## config.mk

```make
export PLATFORM = ihp-sg13g2
export DESIGN_NAME = branch_predictor_flat
export DESIGN_NICKNAME = d
export VERILOG_FILES = /design/src/rtl/branch_predictor_if.sv /design/src/rtl/branch_predictor.sv /design/src/flat_wrapper.sv
export SDC_FILE = /design/constraint.sdc
export NUM_CORES = 2
export LEC_CHECK = 0
export ABC_AREA = 1
export BUFFER_PORTS_ARGS = -buffer_cell sg13g2_buf_2
export CAP_MARGIN = 25
export CORE_MARGIN = 24
export CORE_UTILIZATION = 50
export DETAILED_ROUTE_END_ITERATION = 12
export PLACE_DENSITY = 0.81
export SYNTH_ARGS = -nofsm -noshare
export SYNTH_HDL_FRONTEND = slang
export SYNTH_SLANG_ARGS = --single-unit
```

## constraint.sdc

```tcl
create_clock -name clk -period 4.75 [get_ports clk]
set_clock_uncertainty 0.1 [all_clocks]
set_input_delay 0.2375 -clock clk [delete_from_list [all_inputs] [get_ports clk]]
set_output_delay 0.2375 -clock clk [all_outputs]
set_load 0.03 [all_outputs]
```

## src/rtl/branch_predictor_if.sv

```systemverilog
// Branch predictor bus interface.
// Bundles the fetch-side lookup, the EX-side resolution inputs and the
// predictor outputs (prediction, mispredict/redirect, statistics counters).
//   master : pipeline side; drives if_pc and the ex_* resolution fields.
//   slave  : predictor side; drives pred_*, mispredict, redirect_pc, counters.
interface branch_predictor_if #(
  parameter int XLEN = 32
);
  logic [XLEN-1:0] if_pc;
  logic            pred_taken;
  logic [XLEN-1:0] pred_target;

  logic            ex_valid;
  logic            ex_is_branch;
  logic [XLEN-1:0] ex_pc;
  logic            ex_taken;
  logic [XLEN-1:0] ex_target;
  logic            ex_pred_taken;
  logic [XLEN-1:0] ex_pred_target;

  logic            mispredict;
  logic [XLEN-1:0] redirect_pc;
  logic [31:0]     br_count;
  logic [31:0]     mis_count;

  modport master (
    output if_pc, ex_valid, ex_is_branch, ex_pc, ex_taken, ex_target,
           ex_pred_taken, ex_pred_target,
    input  pred_taken, pred_target, mispredict, redirect_pc, br_count, mis_count
  );

  modport slave (
    input  if_pc, ex_valid, ex_is_branch, ex_pc, ex_taken, ex_target,
           ex_pred_taken, ex_pred_target,
    output pred_taken, pred_target, mispredict, redirect_pc, br_count, mis_count
  );
endinterface

```

## src/rtl/branch_predictor.sv

```systemverilog
// IF-stage direction/target predictor with EX-stage training.
// A direct-mapped table of {valid, tag, 2-bit counter, target} entries is
// looked up combinationally with the fetch PC; the EX stage reports the
// resolved outcome, which trains the table, raises mispredict and supplies
// the corrected next PC.
// Ports:
//   clk   : clock, all state changes on the rising edge
//   reset : synchronous, active-high; clears table and counters
//   bp    : branch_predictor_if.slave (lookup, resolve, redirect, counters)
module branch_predictor #(
  parameter int XLEN     = 32,
  parameter int IDX_BITS = 6,
  parameter int TAG_BITS = 8
) (
  input logic              clk,
  input logic              reset,
  branch_predictor_if.slave bp
);
  localparam int ENTRIES = 1 << IDX_BITS;
  localparam int TAG_LO  = IDX_BITS + 2;
  localparam int TAG_HI  = IDX_BITS + TAG_BITS + 1;

  logic                valid_tab [ENTRIES];
  logic [TAG_BITS-1:0] tag_tab   [ENTRIES];
  logic [1:0]          ctr_tab   [ENTRIES];
  logic [XLEN-1:0]     tgt_tab   [ENTRIES];

  logic [31:0] br_cnt;
  logic [31:0] mis_cnt;

  logic [IDX_BITS-1:0] if_idx;
  logic [TAG_BITS-1:0] if_tag;
  logic [IDX_BITS-1:0] ex_idx;
  logic [TAG_BITS-1:0] ex_tag;
  logic                lookup_hit;
  logic                pred_taken;
  logic                upd;
  logic                train_hit;
  logic                dir_wrong;
  logic                tgt_wrong;
  logic                mispredict;

  assign if_idx = bp.if_pc[IDX_BITS+1:2];
  assign if_tag = bp.if_pc[TAG_HI:TAG_LO];
  assign ex_idx = bp.ex_pc[IDX_BITS+1:2];
  assign ex_tag = bp.ex_pc[TAG_HI:TAG_LO];

  // Lookup reads the registered table only, so a same-cycle update to the
  // same entry is seen by fetch one cycle later.
  assign lookup_hit     = valid_tab[if_idx] && (tag_tab[if_idx] == if_tag);
  assign pred_taken     = !reset && lookup_hit && ctr_tab[if_idx][1];
  assign bp.pred_taken  = pred_taken;
  assign bp.pred_target = pred_taken ? tgt_tab[if_idx] : bp.if_pc + XLEN'(4);

  // Only live conditional branches resolve; reset suppresses both training
  // and redirects.
  assign upd       = !reset && bp.ex_valid && bp.ex_is_branch;
  assign dir_wrong = bp.ex_taken != bp.ex_pred_taken;
  assign tgt_wrong = bp.ex_taken && bp.ex_pred_taken &&
                     (bp.ex_target != bp.ex_pred_target);
  assign mispredict     = upd && (dir_wrong || tgt_wrong);
  assign bp.mispredict  = mispredict;
  assign bp.redirect_pc = bp.ex_taken ? bp.ex_target : bp.ex_pc + XLEN'(4);

  assign train_hit = valid_tab[ex_idx] && (tag_tab[ex_idx] == ex_tag);

  assign bp.br_count  = br_cnt;
  assign bp.mis_count = mis_cnt;

  // Table training and statistics. A tag hit nudges the saturating counter
  // toward the outcome; a taken miss evicts whatever lived at that index and
  // starts the new branch as weakly taken. Not-taken misses leave the table
  // alone so a never-taken branch cannot evict a useful entry.
  always_ff @(posedge clk) begin
    if (reset) begin
      for (int i = 0; i < ENTRIES; i++) begin
        valid_tab[i] <= 1'b0;
        tag_tab[i]   <= '0;
        ctr_tab[i]   <= 2'b01;
        tgt_tab[i]   <= '0;
      end
      br_cnt  <= '0;
      mis_cnt <= '0;
    end else begin
      if (upd) begin
        br_cnt <= br_cnt + 32'd1;
        if (train_hit) begin
          if (bp.ex_taken) begin
            if (ctr_tab[ex_idx] != 2'b11) begin
              ctr_tab[ex_idx] <= ctr_tab[ex_idx] + 2'd1;
            end
            tgt_tab[ex_idx] <= bp.ex_target;
          end else if (ctr_tab[ex_idx] != 2'b00) begin
            ctr_tab[ex_idx] <= ctr_tab[ex_idx] - 2'd1;
          end
        end else if (bp.ex_taken) begin
          valid_tab[ex_idx] <= 1'b1;
          tag_tab[ex_idx]   <= ex_tag;
          ctr_tab[ex_idx]   <= 2'b10;
          tgt_tab[ex_idx]   <= bp.ex_target;
        end
      end
      if (mispredict) begin
        mis_cnt <= mis_cnt + 32'd1;
      end
    end
  end
endmodule

```

## src/flat_wrapper.sv

```systemverilog
// flat-port wrapper written by rule: the top's interface ports become plain ports
module branch_predictor_flat 
#(
  parameter int XLEN     = 32,
  parameter int IDX_BITS = 6,
  parameter int TAG_BITS = 8
)
  (clk, reset, bp_if_pc, bp_ex_valid, bp_ex_is_branch, bp_ex_pc, bp_ex_taken, bp_ex_target, bp_ex_pred_taken, bp_ex_pred_target, bp_pred_taken, bp_pred_target, bp_mispredict, bp_redirect_pc, bp_br_count, bp_mis_count);
  branch_predictor_if #(.XLEN(XLEN)) bp_i ();
  input logic clk;
  input logic reset;
  input wire logic [$bits(bp_i.if_pc)-1:0] bp_if_pc;
  input wire logic [$bits(bp_i.ex_valid)-1:0] bp_ex_valid;
  input wire logic [$bits(bp_i.ex_is_branch)-1:0] bp_ex_is_branch;
  input wire logic [$bits(bp_i.ex_pc)-1:0] bp_ex_pc;
  input wire logic [$bits(bp_i.ex_taken)-1:0] bp_ex_taken;
  input wire logic [$bits(bp_i.ex_target)-1:0] bp_ex_target;
  input wire logic [$bits(bp_i.ex_pred_taken)-1:0] bp_ex_pred_taken;
  input wire logic [$bits(bp_i.ex_pred_target)-1:0] bp_ex_pred_target;
  output wire logic [$bits(bp_i.pred_taken)-1:0] bp_pred_taken;
  output wire logic [$bits(bp_i.pred_target)-1:0] bp_pred_target;
  output wire logic [$bits(bp_i.mispredict)-1:0] bp_mispredict;
  output wire logic [$bits(bp_i.redirect_pc)-1:0] bp_redirect_pc;
  output wire logic [$bits(bp_i.br_count)-1:0] bp_br_count;
  output wire logic [$bits(bp_i.mis_count)-1:0] bp_mis_count;
  assign bp_i.if_pc = bp_if_pc;
  assign bp_i.ex_valid = bp_ex_valid;
  assign bp_i.ex_is_branch = bp_ex_is_branch;
  assign bp_i.ex_pc = bp_ex_pc;
  assign bp_i.ex_taken = bp_ex_taken;
  assign bp_i.ex_target = bp_ex_target;
  assign bp_i.ex_pred_taken = bp_ex_pred_taken;
  assign bp_i.ex_pred_target = bp_ex_pred_target;
  assign bp_pred_taken = bp_i.pred_taken;
  assign bp_pred_target = bp_i.pred_target;
  assign bp_mispredict = bp_i.mispredict;
  assign bp_redirect_pc = bp_i.redirect_pc;
  assign bp_br_count = bp_i.br_count;
  assign bp_mis_count = bp_i.mis_count;
  branch_predictor #(.XLEN(XLEN), .IDX_BITS(IDX_BITS), .TAG_BITS(TAG_BITS)) u_core (.clk(clk), .reset(reset), .bp(bp_i));
endmodule
```

== Word-level counts from Yosys, hierarchy flattened ==
Memory sizes are Yosys's and may differ from the RTL's.
Cells that the tools add are included.

* Mux-type cells: 40
* Add/sub/neg operators: 6
* Equal/unequal tests: 5
* Shifts and indexed selects: 0
* Bitwise gates (word level): 3
* Multiply operators: 0
* Order comparisons: 0
* Divide/modulo/power cells: 0
* Reductions and logical operators: 16

{| class="wikitable"
|+ Operators with widths
! kind !! number
|-
| two-way mux 32 bit || 4
|-
| adder 32 x 1 -> 32 bit (second input constant) || 2
|-
| adder 32 x 3 -> 32 bit (second input constant) || 2
|-
| != test 32 bit || 1
|-
| OR reduction 32 bit || 1
|-
| two-way mux 1 bit || 28
|-
| two-way mux 6 bit || 4
|-
| == test 8 bit || 2
|-
| logical AND 1 bit || 9
|-
| two-way mux 8 bit || 1
|-
| OR reduction 8 bit || 1
|-
| two-way mux 2 bit || 3
|-
| OR 1 bit || 3
|-
| adder 2 x 1 -> 2 bit (second input constant) || 1
|-
| != test 2 bit (second input constant) || 1
|-
| nonzero test 2 bit || 1
|-
| OR reduction 2 bit || 1
|-
| subtractor 2 x 1 -> 2 bit (second input constant) || 1
|-
| logical NOT 1 bit || 1
|-
| logical OR 1 bit || 1
|-
| != test 1 bit || 1
|-
| OR reduction 1 bit || 1
|}

* Bits in read-only memories: 0
* Memories kept: 4
* Memory bits (writable): 2752
* Output and inout port bits: 130
* Flip-flop bits (word level): 64
* Bits in latches: 0
* Input bits: 134
* Word-level logic and storage cells: 76

{| class="wikitable"
|+ Memories
! name !! depth !! width !! rd ports !! clocked after Yosys merged registers in !! write ports !! RTL line !! RTL
|-
| u_core.tgt_tab || 64 || 32 || 1 || 0 || 64 || branch_predictor.sv:26 || <nowiki>logic [XLEN-1:0] tgt_tab [ENTRIES];</nowiki>
|-
| u_core.tag_tab || 64 || 8 || 2 || 0 || 64 || branch_predictor.sv:24 || <nowiki>logic [TAG_BITS-1:0] tag_tab [ENTRIES];</nowiki>
|-
| u_core.ctr_tab || 64 || 2 || 2 || 0 || 64 || branch_predictor.sv:25 || <nowiki>logic [1:0] ctr_tab [ENTRIES];</nowiki>
|-
| u_core.valid_tab || 64 || 1 || 2 || 0 || 64 || branch_predictor.sv:23 || <nowiki>logic valid_tab [ENTRIES];</nowiki>
|}

== Logic depth before layout (Yosys ltp) ==
An unclocked memory read counts as a cell.

* Depth after elaboration: 12
* Mapped depth: 28
* Gate-level depth less buffers: 23

== Least setup slack after synthesis ==
OpenSTA, ideal clock, no wires.

* Path kind: input port to output port
* Start: in bp_if_pc[2]
* End: out bp_pred_target[30]
* Arrival time: 2350 ps
* Path slack: 2062 ps
* Data required time: 4413 ps
* Stages: 24
* Path buffers: 5
* Cells stage by stage: buf_2 nand2_1 buf_4 nor2_2 nand2_2 nor2b_2 nand2_2 nor2_2 nand2_2 nor2_2 nand3_1 buf_2 nor2_2 nand2_1 nor2_2 nand3_1 buf_2 nor3_2 nand4_1 buf_2 nor3_2 nand3_1 xor2_1 a21oi_1

* Longest elaborated chain between the ends: 6
* Elaborated cells on any way between the ends: 10
* Those cells by class: add/sub: 1; eq/ne: 1; mux: 1; reduce/logical: 3; memory: 4

{| class="wikitable"
|+ RTL lines
! element !! RTL line !! RTL
|-
| start, declared || flat_wrapper.sv:12 || <nowiki>input wire logic [$bits(bp_i.if_pc)-1:0] bp_if_pc;</nowiki>
|-
| memory read (64 x 8 bit) || -- ||
|-
| == test 8 bit || branch_predictor.sv:50 || <nowiki>assign lookup_hit = valid_tab[if_idx] && (tag_tab[if_idx] == if_tag);</nowiki>
|-
| logical AND 1 bit || branch_predictor.sv:50 ||
|-
| logical AND 1 bit (2 in series) || branch_predictor.sv:51 || <nowiki>assign pred_taken = !reset && lookup_hit && ctr_tab[if_idx][1];</nowiki>
|-
| two-way mux 32 bit (*) || branch_predictor.sv:53 || <nowiki>assign bp.pred_target = pred_taken ? tgt_tab[if_idx] : bp.if_pc + XLEN'(4);</nowiki>
|-
| end, declared || flat_wrapper.sv:21 || <nowiki>output wire logic [$bits(bp_i.pred_target)-1:0] bp_pred_target;</nowiki>
|}

Every way passes the cells marked *; elsewhere a longest branch is shown, timed or not.

== Worst setup path in the final report ==
* Start: in bp_if_pc[2]
* End: out bp_pred_target[16]

Same word-level chain as after synthesis.

==> impl_metrics.env <==
export IMPL_io_buffers=263
export IMPL_cp_start_kind="primary input"
export IMPL_slew_headroom=0.630
export IMPL_grt_pass1_wl_mm=1040
export IMPL_clock_latency_ns=0.49
export IMPL_cts_made_buffers=433
export IMPL_worst_slew_pin_slew_ns=0.929
export IMPL_cts_resized=0
export IMPL_slowest_delay_ns=0.28
export IMPL_status="complete, but fails checks"
export IMPL_die_x_microns=743
export IMPL_fmax_mhz=222
export IMPL_synth_compound_area_share=0.190
export IMPL_die_area_sq_um=553000
export IMPL_power_density_nw_per_um2=195
export IMPL_clockBufferDepth=4
export IMPL_criticalPathCategory="primary input to output pin"
export IMPL_drtAntennaViolNets=0
export IMPL_ctsHoldBuffers=21
export IMPL_cts_tree="done"
export IMPL_ir_worst_vdd_uv=16600
export IMPL_wl_mm=740
export IMPL_vias=131000
export IMPL_synth_simple_area_share=0.179
export IMPL_cellLeakagePower_nw=13700
export IMPL_die_h_microns=743
export IMPL_syn_area_sq_um=242000
export IMPL_synthXorXnorAreaFrac=0.00264
export IMPL_place_gp_congestion=0.593
export IMPL_grt_antenna_before_repair=13
export IMPL_grt_usage=0.165
export IMPL_yosys_warnings=1
export IMPL_syn_avg_cell_area_sq_um=16.1
export IMPL_min_period_over_period=0.947
export IMPL_end_kind="output pin"
export IMPL_wire_per_inst_microns=38.9
export IMPL_layout_min_cycle_time_ns=4.50
export IMPL_ys_top_cells_by_area="dfrbpq_1 57%, nand2_1 12%, o21ai_1 10%, a22oi_1 5.3%, buf_1 3.9%"
export IMPL_path_cells="buf_2 > buf_1 > nand2_1 > inv_1 > buf_2 > buf_1 > buf_1 > a21oi_1 > nand3_1 > nand3_1 > a21oi_1 > o21ai_1 > nand2_1 > xnor2_1 > nand2_1 > nor4_1 > nand2_1 > inv_1 > buf_2 > buf_2 > buf_1 > o21ai_1 > o21ai_1 > buf_2"
export IMPL_cp_required_ns=4.41
export IMPL_areaGrowthSynthToFinish_pct=19.4
export IMPL_rsz0062_at_grt="no"
export IMPL_min_path_cells=4
export IMPL_synth_comb_area_leader="compound AO/OA/AOI/OAI gates"
export IMPL_dpl_hpwl_mm=571
export IMPL_root_buffer="buf_16"
export IMPL_synth_seq_cells=2816
export IMPL_postCtsSetupBuffers=0
export IMPL_cts_sinks=2816
export IMPL_drc_errors=0
export IMPL_hold_ws_ns=0.0903
export IMPL_hold_class="primary input to register"
export IMPL_drv_fanout=2
export IMPL_synth_top_flop_cell="dfrbpq_1"
export IMPL_io_pins=264
export IMPL_violations="fanout limit"
export IMPL_drv_slew=0
export IMPL_ys_seq_area_frac=0.571
export IMPL_taps=0
export IMPL_hold_viol_final=0
export IMPL_yosys_area_top_type_share=0.571
export IMPL_finalWorstSetupSlack_ns=0.250
export IMPL_fillCellCount=24000
export IMPL_grt_pass1_vias=124000
export IMPL_grt_start_max_net_pins=17
export IMPL_min_delay_start="bp_ex_target[19]"
export IMPL_r2r_slack_ns=1.35
export IMPL_crit_slowest_cell="nand2_1"
export IMPL_nets=19100
export IMPL_first_pass_iters=6
export IMPL_dp_slack_ns=0.376
export IMPL_tns_ns=0
export IMPL_synth_cells=15000
export IMPL_rows=183
export IMPL_htreeDepth=6
export IMPL_avgViaCountPerCell=6.87
export IMPL_overflow=0
export IMPL_min_to="u_core.tgt_tab[27][19]"
export IMPL_r2r_start="u_core.tag_tab[55][5]"
export IMPL_maxCapViolCount=0
export IMPL_path_clk_slew_ns=0.03
export IMPL_setup_violations=0
export IMPL_reg2reg_to="u_core.tag_tab[44][7]"
export IMPL_reg2regPathDepth=18
export IMPL_yosysTopAreaCell="dfrbpq_1"
export IMPL_synth_mux_area_frac=0.0000750
export IMPL_arrival_ns=4.16
export IMPL_initial_utilization=0.503
export IMPL_coreArea_sq_um=481000
export IMPL_critPathMaxFanout=8
export IMPL_drive_gt1_frac=0.0459
export IMPL_ys_types=35
export IMPL_drt_initial_drc_count=14300
export IMPL_path_common_cell="buf_2"
[cell usage after synthesis (5+ instances only)]
master / number
nand2_1: 3877
dfrbpq_1: 2816
o21ai_1: 2712
buf_1: 1309
a22oi_1: 1182
a21oi_1: 621
nand3_1: 547
nor2_1: 346
inv_1: 309
buf_2: 236
nand4_1: 235
nor2b_1: 221
a21o_1: 115
nor3_1: 98
a221oi_1: 97
and2_1: 61
nand2b_1: 56
buf_4: 32
xnor2_1: 30
nor4_1: 26
nand2_2: 15
and3_1: 14
xor2_1: 14
nor2_2: 13
nor3_2: 8
buf_8: 6
nor2b_2: 6
and4_1: 5
[worst max-delay path by stage]
stage / start / to / cells past startpoint
2_1_floorplan: bp_if_pc[2] / bp_pred_target[30] / 24
3_3_place_gp: bp_if_pc[2] / bp_pred_target[19] / 23
3_5_place_dp: bp_if_pc[2] / bp_pred_target[19] / 23
4_1_cts: bp_if_pc[2] / bp_pred_target[19] / 23
5_1_grt: bp_ex_pc[3] / bp_redirect_pc[29] / 22
6_report: bp_if_pc[2] / bp_pred_target[16] / 24
[area by class of cell]
class,instances,area (sq um),share of cell area
flip-flops and latches,2816,138000,0.478
multi-input cells,10300,89900,0.311
clock buffers,465,21100,0.0730
tie cells,2816,20400,0.0707
repair buffers,2286,17700,0.0614
inverters,313,1720,0.00596
diodes,6,32.7,0.000113
[through the flow]
stage | std cells | total power, W | utilization | cell area [sq um]
final | 19000 | 0.0563 | 0.601 | 289000
after global placement | 18500 | 0.0347 | 0.556 | 267000
after detailed placement | 18500 | 0.0347 | 0.556 | 267000
after floorplan | 17800 | 0.0336 | - | 262000
after CTS | 19000 | 0.0560 | 0.601 | 289000
after global routing | 19000 | 0.0571 | 0.601 | 289000
[worst max-delay path: cells and delay by family]
family | cells | cell delay, ns
buf+inv | 11 | 2.25
xor+xnor | 1 | 0.12
compound gates | 5 | 0.58
simple gates | 7 | 0.96
[registers in the layout, indices dropped and copies added (netlist names)]
register and count:
u_core.bp.br_count 32, u_core.valid_tab 64, u_core.bp.mis_count 32, u_core.tgt_tab 2048, u_core.ctr_tab 128, u_core.tag_tab 512
[kinds of logic after synthesis]
| kind of cell | Yosys count |
|---|---|
| buffers and inverters | 1896 |
| flip-flops | 2816 |
| XOR/XNOR | 44 |
| AO/OA/AOI/OAI | 4727 |
| AND/OR/NAND/NOR | 5538 |
| other | 1 |
| multiplexers | 1 |
[report_power, final]
part / internal [W] / total [W] / switching, W
sequential: 0.0321 / 0.0321 / 0.0000143
clock: 0.0142 / 0.0217 / 0.00748
combinational: 0.000455 / 0.00251 / 0.00206
[layout by cell type (no fill, tap or decap), types with 3 or more instances in the layout]
| cell type | count |
|---|---|
| a21o_1 | 115 |
| a21oi_1 | 621 |
| a221oi_1 | 97 |
| a22oi_1 | 1182 |
| and2_1 | 61 |
| and3_1 | 14 |
| and4_1 | 5 |
| antennanp | 6 |
| buf_1 | 1904 |
| buf_16 | 465 |
| buf_2 | 336 |
| buf_4 | 8 |
| buf_8 | 17 |
| dfrbpq_1 | 2816 |
| dlygate4sd3_1 | 21 |
| inv_1 | 309 |
| inv_2 | 3 |
| nand2_1 | 3877 |
| nand2_2 | 15 |
| nand2b_1 | 56 |
| nand3_1 | 547 |
| nand3b_1 | 4 |
| nand4_1 | 235 |
| nor2_1 | 346 |
| nor2_2 | 13 |
| nor2b_1 | 221 |
| nor2b_2 | 6 |
| nor3_1 | 98 |
| nor3_2 | 8 |
| nor4_1 | 26 |
| o21ai_1 | 2712 |
| or2_1 | 3 |
| or4_1 | 3 |
| tiehi | 2816 |
| xnor2_1 | 30 |
| xor2_1 | 14 |
[per-layer routing]
layer | global-route usage | routed length, microns | up-vias
Metal1 | - | - | 59000
Metal2 | 0.361 | 303000 | 61000
Metal3 | 0.265 | 325000 | 9902
Metal4 | 0.0368 | 99900 | 660
Metal5 | 0.00671 | 12300 | -
(Power assumes the default switching activity.)
